[config.mk]
export PLATFORM = ihp-sg13g2
export DESIGN_NAME = multi_clk_div
export DESIGN_NICKNAME = d
export VERILOG_FILES = /design/src/rtl/multi_clk_div_pkg.sv /design/src/rtl/multi_clk_div_channel.sv /design/src/rtl/multi_clk_div.sv
export SDC_FILE = /design/constraint.sdc
export NUM_CORES = 1
export LEC_CHECK = 0
export BUFFER_PORTS_ARGS = -buffer_cell sg13g2_buf_4
export CORE_MARGIN = 30
export CORE_UTILIZATION = 60
export CTS_CLUSTER_SIZE = 6
export DETAILED_ROUTE_END_ITERATION = 16
export PLACE_DENSITY = 0.82
export RECOVER_POWER = 25
export SYNTH_ARGS = -nofsm -noshare
export SYNTH_HDL_FRONTEND = slang
export SYNTH_HIERARCHICAL = 1
export SYNTH_SLANG_ARGS = --single-unit
[constraint.sdc]
create_clock -name clk -period 1.6 [get_ports clk]
set_input_delay 0.32 -clock clk [delete_from_list [all_inputs] [get_ports clk]]
set_output_delay 0.32 -clock clk [all_outputs]
set_load 0.05 [all_outputs]
[src/rtl/multi_clk_div_pkg.sv]
`default_nettype none
// ---------------------------------------------------------------------------
// Module  : multi_clk_div_pkg
// Brief   : Shared defaults, half-period type and helpers for multi_clk_div.
// Revision: 1.0 - initial release
// ---------------------------------------------------------------------------
package multi_clk_div_pkg;

  localparam int unsigned CNT_W_DEF        = 16;
  localparam int unsigned DEFAULT_HALF_DEF = 25000;

  // Half-period in clk cycles at the default counter width
  typedef logic [CNT_W_DEF-1:0] half_t;

  // Width of the channel-select field; a single channel still needs one bit
  function automatic int unsigned ch_sel_w(input int unsigned n);
    return (n > 1) ? $clog2(n) : 1;
  endfunction

endpackage : multi_clk_div_pkg
`default_nettype wire

[src/rtl/multi_clk_div_channel.sv]
`default_nettype none
// ---------------------------------------------------------------------------
// Module  : clk_div_channel
// Brief   : One divider channel: shadow/active half-period, up-counter,
//           registered square wave and rising-edge tick.
// Revision: 1.0 - initial release
// ---------------------------------------------------------------------------
module clk_div_channel #(
  parameter int unsigned CNT_W        = 16,
  parameter int unsigned DEFAULT_HALF = 25000
) (
  input  logic             clk,
  input  logic             rst_n,
  input  logic             i_en,
  input  logic             i_restart,
  input  logic             i_cfg_we,
  input  logic [CNT_W-1:0] i_cfg_half,
  output logic             o_out_clk,
  output logic             o_tick
);

  localparam logic [CNT_W-1:0] C_RST_HALF = CNT_W'(DEFAULT_HALF);
  localparam logic [CNT_W-1:0] C_ONE      = CNT_W'(1);

  logic [CNT_W-1:0] r_shadow;
  logic [CNT_W-1:0] r_active;
  logic [CNT_W-1:0] r_cnt;
  logic             r_out;
  logic             r_tick;

  // A write landing in the same cycle as a reload must be seen by the reload,
  // so every load of r_active takes the post-write shadow value.
  logic [CNT_W-1:0] w_shadow_nxt;
  logic             w_hit;

  assign w_shadow_nxt = i_cfg_we ? i_cfg_half : r_shadow;
  // Greater-or-equal so that active values of 0 and 1 both end every cycle
  // and a shrunken active value can never leave the counter running away.
  assign w_hit        = (r_cnt >= r_active);

  // Shadow register: captures every write addressed to this channel
  always_ff @(posedge clk or negedge rst_n) begin
    if (!rst_n) begin
      r_shadow <= C_RST_HALF;
    end else begin
      r_shadow <= w_shadow_nxt;
    end
  end

  // Divider core: restart beats disable, disable beats counting
  always_ff @(posedge clk or negedge rst_n) begin
    if (!rst_n) begin
      r_cnt    <= C_ONE;
      r_active <= C_RST_HALF;
      r_out    <= 1'b0;
      r_tick   <= 1'b0;
    end else if (i_restart || !i_en) begin
      r_cnt    <= C_ONE;
      r_active <= w_shadow_nxt;
      r_out    <= 1'b0;
      r_tick   <= 1'b0;
    end else if (w_hit) begin
      r_cnt    <= C_ONE;
      r_active <= w_shadow_nxt;
      r_out    <= ~r_out;
      r_tick   <= ~r_out;
    end else begin
      r_cnt    <= r_cnt + C_ONE;
      r_tick   <= 1'b0;
    end
  end

  assign o_out_clk = r_out;
  assign o_tick    = r_tick;

endmodule : clk_div_channel
`default_nettype wire

[src/rtl/multi_clk_div.sv]
`default_nettype none
// ---------------------------------------------------------------------------
// Module  : multi_clk_div
// Brief   : NUM_CH independent programmable clock dividers sharing one
//           configuration bus and a common restart.
// Revision: 1.0 - initial release
// ---------------------------------------------------------------------------
module multi_clk_div
  import multi_clk_div_pkg::*;
#(
  parameter int unsigned NUM_CH       = 2,
  parameter int unsigned CNT_W        = CNT_W_DEF,
  parameter int unsigned DEFAULT_HALF = DEFAULT_HALF_DEF,
  localparam int unsigned CH_W        = ch_sel_w(NUM_CH)
) (
  input  logic              clk,
  input  logic              rst_n,
  input  logic [NUM_CH-1:0] i_en,
  input  logic              i_cfg_we,
  input  logic [CH_W-1:0]   i_cfg_ch,
  input  logic [CNT_W-1:0]  i_cfg_half,
  input  logic              i_restart,
  output logic [NUM_CH-1:0] o_out_clk,
  output logic [NUM_CH-1:0] o_tick
);

  // Per-channel write strobe; a select value with no matching channel
  // produces no strobe at all, so out-of-range writes are dropped.
  logic [NUM_CH-1:0] w_ch_we;

  for (genvar g = 0; g < NUM_CH; g++) begin : g_ch
    assign w_ch_we[g] = i_cfg_we && (i_cfg_ch == CH_W'(g));

    clk_div_channel #(
      .CNT_W        (CNT_W),
      .DEFAULT_HALF (DEFAULT_HALF)
    ) u_ch (
      .clk        (clk),
      .rst_n      (rst_n),
      .i_en       (i_en[g]),
      .i_restart  (i_restart),
      .i_cfg_we   (w_ch_we[g]),
      .i_cfg_half (i_cfg_half),
      .o_out_clk  (o_out_clk[g]),
      .o_tick     (o_tick[g])
    );
  end

endmodule : multi_clk_div
`default_nettype wire

==> impl_results.md, run 1 <==
* Final Cycle Share at 0.906
* Fraction of final layout cells with drive strength greater than 1 at 0.114
* Result of the run: finished, violations left
* Internal power of the cells at 4.71 mW
* TritonRoute pass-1 iters at 4
* Initial antenna violation count at 0
* Most used standard cells in the synthesized netlist: sg13g2_dfrbpq_1, sg13g2_mux2_1, sg13g2_nor2_1
* Switching Share at 0.159
* Total via count after detailed routing at 3100
* TritonCTS clock tree: built
* Floorplan die width at roughly 180 um
* CP arrival at approximately 1.7 ns
* Final GP Congestion at 0.542
* Worst Clk Skew at 0.00380 ns
* Post-detailed-route count of antenna-violating nets at 0
* Total Routed Length at 12.4 mm
* Clock power share at 0.247
* Ant. Diodes at 0
* Worst slew margin at 0.906
* Vias/cell at 6.29
* Latest clock arrival within the worst-skew pair at between 0.3 and 0.4 ns
* Via count of the first global-routing pass at 3268
* Net switching power of the design at 890 uW
* Slew Limit Fails at 0
* RSZ-0062 raised after global routing: no
* Power, Total at 5.60 mW
* Critical Path RT at ~1.8 ns
* Die H at 179 um
* Starting utilization of the core area at 0.614
* Seq/Total Area, Yosys at 0.574
* Failing checks: max-fanout violations
* Max-cap viol count at 0
* Startpoint of the most critical setup path: g_ch[0].u_ch/r_cnt[12]$_DFF_PN0_
* Max clock buf depth at 2
* Worst Setup End Kind: register
* F_max at roughly 0.7 GHz
* Number of hold violations in the final report at 0
* Type of the worst min-delay path: in2reg
* Top_reg_cell synth: sg13g2_dfrbpq_1
* Gate power share at 0.079
* Mean Syn Cell Area at 20.9 um^2
* Top-area cell type share of the netlist area at 0.574
* Number of instances on the worst hold path at 2
* Slew @ Worst Pin at 0.234 ns
* Net count, final at 506
* Final non-filler cell area at 0.00955 mm^2
* Crit Path Category: reg2reg
* Average wire length per cell after detail routing at 25.1 um
* Pin count of the biggest net entering global routing at 17
* PD cells at 587 mW/mm^2
* I/O pin total at 27
* Final worst setup slack at 0.150 ns
* Setup total negative slack at 0 ns
* Area added between synthesis and finish at 11.9%
* Clock tree root driver cell: sg13g2_buf_4
* Maximum fanout along the worst path at 8
* Minimum hold slack at roughly 0.20 ns
* Yosys warnings at 5
* N_taps at 0
* Area of the core region at roughly 0.014 mm^2
* Number of DRC markers in iteration 0 at 131
* Distinct cell type count after synthesis at 28
* Cell area after synthesis at 0.00853 mm^2
* Total clock buffers created by CTS at 17
* Depth of the most critical reg-to-reg path at 8
* Number of nets in the synthesized netlist at 431
* Largest voltage drop on the vdd net at 0.00618 V
* Global-route wire length before repair at a little over 20 mm
* Biggest area consumer among synthesized cells: sg13g2_dfrbpq_1
* Placement Setup Slack at roughly 0.089 ns
* Max-fanout violation count at 1
* Clock sinks at 100
* Cell row count at 31
* # setup viols final at 0
* Seq pwr share at 0.674
* Post-synthesis sequential element count at 100
* Total global-route track usage at 0.0549
* Final core utilization at 0.687
* Leakage dissipation at 337 nW
* Cells after DPL at 460
* Number of cells produced by synthesis at 408
* Post-Layout Cell Count at 493
* Placement Cell Area at 0.00905 mm^2
* Critical hold path startpoint: i_cfg_half[11]
* Beginning of the worst register-to-register path: g_ch[0].u_ch/r_cnt[12]$_DFF_PN0_
* Global-route congestion overflow total at 0
* Clock slew at the register clock pins of the worst setup and hold paths at ~0.040 ns
* Most frequent cell after synthesis: sg13g2_dfrbpq_1
* DR DRC count at 0
* IO Port Bufs at 26
* Total die area at 0.0321 mm^2
* Sort of element at the start of the critical path: register
* Largest cells by area after synthesis: sg13g2_dfrbpq_1, sg13g2_mux2_1, sg13g2_nor2_1, sg13g2_xnor2_1, sg13g2_xor2_1
* CTS HTree Levels at 4
* HPWL after DPL at 9.42 mm
* Final period demand of the worst path at 1.45 ns
==> worst max-delay path, stage by stage, from the launching register on <==
cell             delay [ns]
sg13g2_dfrbpq_1        0.25
sg13g2_nor2b_1         0.16
sg13g2_a21oi_1         0.10
sg13g2_o21ai_1         0.14
sg13g2_a221oi_1        0.12
sg13g2_o21ai_1         0.11
sg13g2_buf_8           0.13
sg13g2_buf_2           0.14
sg13g2_mux2_1          0.18
==> layer usage <==
metal	vias to the layer above	global-route usage	wire length, um
Metal4	2	0	251
Metal2	1407	0.138	6520
Metal5	-	0	2
Metal3	53	0.0875	5620
Metal1	1638	-	-
==> power groups by stage <==
stage | Sequential [mW] | Combinational (mW) | Clock [mW]
2_1_floorplan | 3.77 | 0.319 | 0
3_3_place_gp | 3.80 | 0.424 | 0
3_5_place_dp | 3.81 | 0.437 | 0
4_1_cts | 3.78 | 0.442 | 1.41
5_1_grt | 3.79 | 0.481 | 1.50
6_report | 3.78 | 0.443 | 1.38
==> sequential cells by signal, summed over array words and instances (netlist names) <==
name	flops
g_ch.u_ch/r_cnt	32
g_ch.u_ch/o_out_clk	2
g_ch.u_ch/r_shadow	32
g_ch.u_ch/r_active	32
g_ch.u_ch/o_tick	2
==> path summary, 6_finish.rpt <==
path,to,slack (ns)
hold reg to reg,g_ch[0].u_ch/r_cnt[0]$_DFF_PN1_,0.30
setup reg to reg,g_ch[0].u_ch/r_active[7]$_DFFE_PN1P_,0.15
min in group asynchronous,g_ch[0].u_ch/r_active[6]$_DFFE_PN0P_,0.23
setup / recovery,g_ch[0].u_ch/r_active[7]$_DFFE_PN1P_,0.15
hold / removal,g_ch[1].u_ch/r_shadow[11]$_DFF_PN0_,0.20
max in group asynchronous,g_ch[0].u_ch/r_cnt[15]$_DFF_PN0_,0.57
==> what timing repair did <==
action,4_1_cts,5_1_grt
endpoints found under the setup margin,0,24
gates resized for setup,0,6
setup buffers,0,4
hold buffers,0,0
==> placed cells by master, fill, tap and decap left out, drive strengths merged <==
| master | n |
|---|---|
| a221oi | 8 |
| nand2 | 18 |
| a21oi | 8 |
| dfrbpq | 100 |
| nand2b | 12 |
| nand4 | 8 |
| nand3b | 6 |
| dlygate4sd2 | 1 |
| xnor2 | 18 |
| xor2 | 16 |
| nand3 | 6 |
| or4 | 2 |
| nor2b | 21 |
| o21ai | 14 |
| mux2 | 66 |
| and3 | 6 |
| buf | 84 |
| nor3 | 8 |
| inv | 34 |
| and4 | 6 |
| nor2 | 38 |
| and2 | 9 |
| a22oi | 2 |
| or2 | 2 |
==> final cells by class <==
type	instances	area, um^2
clock buffer	17	392
sequential	100	4900
timing repair buffer	68	720
clock inverter	12	65.3
multi-input combinational	274	3350
fill	600	4350
inverter	22	120
==> kinds of logic after synthesis <==
kind of cell / count (synthesis) / synth area share
AND/OR/NAND/NOR: 142 / 0.154
flip-flops: 100 / 0.574
multiplexers: 66 / 0.140
XOR/XNOR: 34 / 0.0578
buffers and inverters: 34 / 0.0340
AO/OA/AOI/OAI: 32 / 0.0395
(Power assumes the default switching activity.)
==> inputs of run 2 (changes only) <==
Settings changed: ABC_AREA set to 1, CORE_UTILIZATION 60 to 25, PLACE_DENSITY 0.82 to unset.
==> impl_results.md, run 2 <==
* Gate power share at 0.062 (-0.017)
* Post-synthesis sequential element count at 100 (unchanged)
* Total Routed Length at 14.6 mm (+18%)
* Biggest area consumer among synthesized cells: sg13g2_dfrbpq_1
* TritonCTS clock tree: built
* Via count of the first global-routing pass at 3646 (+12%)
* Net switching power of the design at 1.03 mW (+16%)
* Cells traversed along the worst timing path: nor2b_2, nand2_2, nor2b_2, nand2_2, nor2_2, nand2_2, nor2_2, nand2_2, nor2b_2, nand3_1, nor3_2, nand2_1, nor2b_1, nor3_1
* F_max at 0.650 GHz (-5.7%)
* Vias/cell at 5.90 (-6.2%)
* Number of inserted filler cells in the final layout at 2185 (+260%)
* Latest clock arrival within the worst-skew pair at 0.30 ns (-0.04 ns)
* Most frequent cell after synthesis: sg13g2_nand2_1
* Largest voltage drop on the vdd net at 0.0138 V (+120%)
* Clock power share at 0.354 (+0.107)
* CP arrival at 1.72 ns (+0.05 ns)
* Power, Total at 6.37 mW (+14%)
* Clock tree root driver cell: sg13g2_buf_8
* Slowest stage cell on the critical path: sg13g2_dfrbpq_2
* Clock sinks at 100 (unchanged)
* Clock slew at the register clock pins of the worst setup and hold paths at 0.03 ns (about the same)
* Top-area cell type share of the netlist area at 0.577 (+0.00248)
* Pin count of the biggest net entering global routing at 17 (unchanged)
* HPWL after DPL at 11.2 mm (+19%)
* Final non-filler cell area at 0.0101 mm^2 (+6.1%)
* Total via count after detailed routing at 3692 (+19%)
* TritonRoute pass-1 iters at 4 (unchanged)
* Worst Setup End Kind: register
* Number of cells produced by synthesis at 518 (+27%)
* Ant. Diodes at 0 (unchanged)
* Largest registers: g_ch.u_ch/r_active x32, g_ch.u_ch/r_cnt x32, g_ch.u_ch/r_shadow x32
* Worst slew margin at 0.910 (+0.00392)
* Average wire length per cell after detail routing at 23.3 um (-7.4%)
* Crit Path Category: reg2reg
* Final GP Congestion at 0.475 (-12%)
* Cell area after synthesis at 0.00850 mm^2 (-0.43%)
* Die H at 244 um (+36%)
* Initial antenna violation count at 0 (unchanged)
* Max clock buf depth at 2 (unchanged)
* Most common cell on crit path: sg13g2_nand2_2
* Internal power of the cells at 5.33 mW (+13%)
* Sort of element at the start of the critical path: register
* Largest cells by area after synthesis: sg13g2_dfrbpq_1, sg13g2_nand2_1, sg13g2_nor2_1, sg13g2_nand4_1, sg13g2_mux2_1
* Seq pwr share at 0.584 (-0.090)
* Max-cap viol count at 0 (unchanged)
* Area of the core region at 0.0334 mm^2 (+140%)
* Number of hold violations in the final report at 0 (unchanged)
* Global-route congestion overflow total at 0 (unchanged)
* Yosys warnings at 5 (unchanged)
* Seq/Total Area, Yosys at 0.577 (+0.00248)
* Total global-route track usage at 0.0333 (-0.0216)
* Failing checks: max-fanout violations
* I/O pin total at 27 (unchanged)
* Worst Clk Skew at 0.00663 ns (+0.00283 ns)
* Area added between synthesis and finish at 19.2%
* Max-fanout violation count at 1 (unchanged)
* Maximum fanout along the worst path at 4 (-4)
* Floorplan die width at 244 um (+36%)
* Setup total negative slack at 0 ns (unchanged)
* Final period demand of the worst path at 1.54 ns (+0.0881 ns)
* Type of the worst min-delay path: in2reg
* IO Port Bufs at 26 (unchanged)
* # setup viols final at 0 (unchanged)
* Critical path's largest stage delay at 0.19 ns (-0.06 ns)
* Post-detailed-route count of antenna-violating nets at 0 (unchanged)
* N_taps at 0 (unchanged)
* Result of the run: finished, violations left
* Slew Limit Fails at 0 (unchanged)
* Commonest cells after routing, fill and taps aside: sg13g2_nand2_1, sg13g2_dfrbpq_1, sg13g2_inv_1, sg13g2_buf_1, sg13g2_nor2_1
* Number of nets in the synthesized netlist at 541 (+26%)
* Number of DRC markers in iteration 0 at 123 (-6.1%)
* CTS HTree Levels at 4 (unchanged)
* Cell row count at 48 (+55%)
* Most used standard cells in the synthesized netlist: sg13g2_nand2_1, sg13g2_dfrbpq_1, sg13g2_nor2_1
* DR DRC count at 0 (unchanged)
* Hold bufs inserted after CTS at 0 (unchanged)
* PD cells at 628 mW/mm^2 (+7.1%)
* CP Buf/Inv Count at 0 (-2)
* Mean Syn Cell Area at 16.4 um^2 (-22%)
* Footprint of the multi-input gates at 0.00314 mm^2 (-6.3%)
* Total die area at 0.0597 mm^2 (+86%)
* Global-route wire length before repair at 22.6 mm (+12%)
* Register area at 0.00491 mm^2 (+0.11%)
* Placement Cell Area at 0.00917 mm^2 (+1.3%)
* Starting utilization of the core area at 0.255 (-0.359)
* Switching Share at 0.162 (+0.00296)
* Critical path's top delay family: simple AND/OR/NAND/NOR gates
* RSZ-0062 raised after global routing: yes
* Critical Path RT at 1.78 ns (-0.04 ns)
* Post-Layout Cell Count at 626 (+27%)
* Distinct cell type count after synthesis at 22 (-21%)
* Fraction of final layout cells with drive strength greater than 1 at 0.128 (+0.0142)
* Net count, final at 639 (+26%)
* Total clock buffers created by CTS at 17 (unchanged)
* Leakage dissipation at 1510 nW (+350%)
* Final Cycle Share at 0.961 (+0.0551)
* Most common cell after layout, fill and taps aside: sg13g2_nand2_1
* Top_reg_cell synth: sg13g2_dfrbpq_1
* Cells after DPL at 581 (+26%)
* Slew @ Worst Pin at 0.225 ns (-0.00984 ns)
## run 2: timing repair
| item | 4_1_cts | 5_1_grt |
|---|---|---|
| endpoints found under the hold margin | 0 | 0 |
| resized for setup | 0 | 12 |
| setup buffers | 0 | 16 |
| setup endpoints to repair | 0 | 45 |
## run 2: through the flow
stage,hold slack (ns),worst slack (ns),util
after floorplan,0.269,0.192,-
after global placement,0.285,0.0948,0.275
after detailed placement,0.291,0.0497,0.275
after CTS,0.184,0.0392,0.299
after global routing,0.187,-0.0463,0.304
final,0.207,0.0622,0.304
## run 2: logic make-up (layout without fill, tap and decap cells)
kind of cell              count (synthesis)  in the layout  synth area share
AOI/OAI and AO/OA                        36             36            0.0410
xor gates and xnor gates                  4              4           0.00684
buffers and inverters                    76            184            0.0543
DFF                                     100            100             0.577
muxes                                    20             20            0.0427
and+or+nand+nor                         282            282             0.279
## run 2: final timing paths
check | startpoint | to | slack [ns] | cells past startpoint
min | i_cfg_half[8] | g_ch[0].u_ch/r_shadow[8]$_DFF_PN1_ | 0.21 | 2
max in group asynchronous | rst_n | g_ch[1].u_ch/r_cnt[8]$_DFF_PN0_ | 0.72 | 4
min in group asynchronous | rst_n | g_ch[1].u_ch/r_cnt[2]$_DFF_PN0_ | 0.46 | 2
max reg2reg | g_ch[0].u_ch/r_cnt[1]$_DFF_PN0_ | g_ch[0].u_ch/r_cnt[15]$_DFF_PN0_ | 0.06 | 14
max | g_ch[0].u_ch/r_cnt[1]$_DFF_PN0_ | g_ch[0].u_ch/r_cnt[15]$_DFF_PN0_ | 0.06 | 14
min reg2reg | g_ch[1].u_ch/r_cnt[0]$_DFF_PN1_ | g_ch[1].u_ch/r_cnt[0]$_DFF_PN1_ | 0.27 | 1
## run 2: layout make-up
class	instances	share of cell area
Clock buffer	17	0.0740
Clock inverter	12	0.00645
Inverter	56	0.0304
Multi-Input combinational cell	342	0.310
Sequential cell	100	0.484
Timing Repair Buffer	99	0.0949
## run 2: per-layer routing
metal	vias up	wire length, um	track usage
Metal1	1981	-	-
Metal2	1631	7970	0.0840
Metal3	80	6190	0.0526
Metal4	0	400	0
Metal5	-	0	0
## run 2: power by group through the flow
stage          clock network [mW]  registers (mW)  logic, mW
2_1_floorplan                   0            3.72      0.242
3_3_place_gp                    0            3.74      0.390
3_5_place_dp                    0            3.75      0.392
4_1_cts                      2.30            3.72      0.396
5_1_grt                      2.38            3.74      0.454
6_report                     2.25            3.72      0.397
==> inputs of run 3 (changes only) <==
Settings changed: ABC_AREA 1 to 0.
==> impl_results.md, run 3 (synthesized netlist as in run 1, its figures left out) <==
* Beginning of the worst register-to-register path: g_ch[0].u_ch/r_cnt[2]$_DFF_PN0_
* Area added between synthesis and finish at 16.0%
* Final period demand of the worst path at 1.51 ns (-0.0293 ns)
* N_taps at 0 (unchanged)
* Global-route congestion overflow total at 0 (unchanged)
* Ant. Diodes at 0 (unchanged)
* Final GP Congestion at 0.492 (+3.6%)
* Post-Layout Cell Count at 492 (-21%)
* Critical path's largest stage delay at 0.26 ns (+0.07 ns)
* Slowest stage cell on the critical path: sg13g2_dfrbpq_1
* Total die area at 0.0599 mm^2 (+0.32%)
* Depth of the most critical reg-to-reg path at 9 (-5)
* PD cells at 660 mW/mm^2 (+5.0%)
* Average wire length per cell after detail routing at 29.1 um (+25%)
* CTS HTree Levels at 4 (unchanged)
* Crit Path Category: reg2reg
* Starting utilization of the core area at 0.255 (+0.000422)
* Vias/cell at 6.49 (+10%)
* Total via count after detailed routing at 3195 (-13%)
* Sort of element at the start of the critical path: register
* Number of DRC markers in iteration 0 at 168 (+37%)
* Metal2 usage in global routing at 0.0786 (-0.00543)
* Latest clock arrival within the worst-skew pair at 0.31 ns (about the same)
* Internal power of the cells at 5.46 mW (+2.4%)
* Worst slew margin at 0.893 (-0.0173)
* Final Cycle Share at 0.943 (-0.0183)
* CP arrival at 1.70 ns (-0.02 ns)
* Startpoint of the most critical setup path: g_ch[0].u_ch/r_cnt[2]$_DFF_PN0_
* Largest voltage drop on the vdd net at 0.00652 V (-53%)
* Area of the core region at 0.0334 mm^2 (+0.26%)
* Global-route wire length before repair at 21.8 mm (-3.6%)
* Die H at 245 um (+0.16%)
* Slew @ Worst Pin at 0.268 ns (+0.0433 ns)
* Type of the worst min-delay path: in2reg
* Gate power share at 0.070 (+0.008)
* Clock sinks at 100 (unchanged)
* Worst Clk Skew at 0.0150 ns (+0.00839 ns)
* Number of hold violations in the final report at 0 (unchanged)
* # setup viols final at 0 (unchanged)
* Post-detailed-route count of antenna-violating nets at 0 (unchanged)
* Leakage dissipation at 1530 nW (+1.5%)
* Cell row count at 48 (unchanged)
* Slew Limit Fails at 0 (unchanged)
* Maximum fanout along the worst path at 7 (+3)
* Critical Path RT at 1.79 ns (about the same)
* DR DRC count at 0 (unchanged)
* Peak-usage layer in the global routing report: Metal2
* IO Port Bufs at 26 (unchanged)
* Clock tree root driver cell: sg13g2_buf_8
* Floorplan die width at 245 um (+0.16%)
* Number of instances on the worst hold path at 2 (unchanged)
* Max-fanout violation count at 1 (unchanged)
* Most common cell after layout, fill and taps aside: sg13g2_dfrbpq_1
* TritonRoute pass-1 iters at 7 (+3)
* Fraction of final layout cells with drive strength greater than 1 at 0.114 (-0.0140)
* Switching Share at 0.164 (+0.00166)
* I/O pin total at 27 (unchanged)
* Max clock buf depth at 2 (unchanged)
* Clock slew at the register clock pins of the worst setup and hold paths at 0.03 ns (about the same)
* Result of the run: finished, violations left
* Net count, final at 505 (-21%)
* Clock power share at 0.350 (-0.004)
* Total global-route track usage at 0.0327 (-0.000557)
* Total Routed Length at 14.3 mm (-1.8%)
* Cells after DPL at 460 (-21%)
* F_max at 0.663 GHz (+1.9%)
* Worst Setup End Kind: register
* Global-route track usage on Metal3 at 0.0546 (+0.00204)
* Cells traversed along the worst timing path: xnor2_1, nand3_1, o21ai_1, a221oi_1, buf_2, o21ai_1, buf_2, buf_1, mux2_1
* Metal4 usage in global routing at 0.000295 (+0.000295)
* Critical hold path startpoint: i_cfg_half[12]
* Setup total negative slack at 0 ns (unchanged)
* Seq pwr share at 0.580 (-0.004)
* TritonCTS clock tree: built
* Largest registers: g_ch.u_ch/r_active x32, g_ch.u_ch/r_cnt x32, g_ch.u_ch/r_shadow x32
* RSZ-0062 raised after global routing: no
* Failing checks: max-fanout violations
* Hold bufs inserted after CTS at 0 (unchanged)
* Max-cap viol count at 0 (unchanged)
* Commonest cells after routing, fill and taps aside: sg13g2_dfrbpq_1, sg13g2_mux2_1, sg13g2_nor2_1, sg13g2_inv_1, sg13g2_buf_1
* HPWL after DPL at 10.9 mm (-3.1%)
* Via count of the first global-routing pass at 3323 (-8.9%)
* Net switching power of the design at 1.07 mW (+3.6%)
* Pin count of the biggest net entering global routing at 17 (unchanged)
* Total clock buffers created by CTS at 17 (unchanged)
* Initial antenna violation count at 0 (unchanged)
run 3: cell count changes in the layout (fill, tap and decap cells not counted), moves of 16 or more:
cell,before,now
sg13g2_nor3_1,34,6
sg13g2_nor2_1,64,38
sg13g2_inv_1,66,34
sg13g2_xor2_1,0,16
sg13g2_mux2_1,20,66
sg13g2_nand4_1,34,8
sg13g2_buf_1,65,33
sg13g2_nand2_1,111,18
run 3: area by class of cell:
cell class              count  area (um^2)
clock buffers              17          749
multi-input cells         274         3340
fillers                  2187        23500
inverters                  22          120
flip-flops and latches    100         4900
repair buffers             67          719
clock inverters            12         65.3
run 3: metal layers:
layer,wire length (um),part of all wire
Metal2,7480,0.52
Metal3,6430,0.45
Metal4,396,0.028
Metal5,0,0
run 3: worst paths after layout:
check | to | slack [ns]
min in group asynchronous | g_ch[1].u_ch/r_cnt[11]$_DFF_PN0_ | 0.46
max in group asynchronous | g_ch[0].u_ch/r_active[4]$_DFFE_PN0P_ | 0.80
setup reg to reg | g_ch[0].u_ch/r_active[13]$_DFFE_PN1P_ | 0.09
hold / removal | g_ch[0].u_ch/r_shadow[12]$_DFF_PN0_ | 0.23
setup / recovery | g_ch[0].u_ch/r_active[13]$_DFFE_PN1P_ | 0.09
hold reg to reg | g_ch[0].u_ch/r_cnt[0]$_DFF_PN1_ | 0.30
run 3: worst max-delay path, delay by kind of cell, from the launching register on:
family | cells | cell delay, ns
buffers and inverters | 3 | 0.41
AO/OA/AOI/OAI | 3 | 0.33
flip-flops | 1 | 0.26
multiplexers | 1 | 0.20
XOR/XNOR | 1 | 0.12
AND/OR/NAND/NOR | 1 | 0.08
run 3: stage by stage:
step | cell area (um^2) | setup slack, ns | hold slack, ns | total power, mW | utilization
floorplan | 8530 | 0.382 | 0.268 | 4.09 | -
global placement | 9060 | 0.0231 | 0.285 | 4.25 | 0.271
detailed placement | 9060 | 0.00796 | 0.289 | 4.27 | 0.271
CTS | 9880 | 0.0351 | 0.216 | 6.56 | 0.295
global route | 9890 | 0.00854 | 0.197 | 6.72 | 0.296
finish | 9890 | 0.0915 | 0.233 | 6.53 | 0.296
run 3: what timing repair did:
action                     CTS  global route
pin swaps                    0             2
gates cloned                 0             0
resized for setup            1             0
setup endpoints to repair    1            26
setup buffers                0             3
run 3: power by group through the flow:
stage	Sequential [mW]	Clock, mW	Combinational (mW)
final	3.78	2.29	0.457
after floorplan	3.77	0	0.319
after global placement	3.81	0	0.447
after global routing	3.81	2.41	0.499
after CTS	3.79	2.31	0.462
after detailed placement	3.81	0	0.458
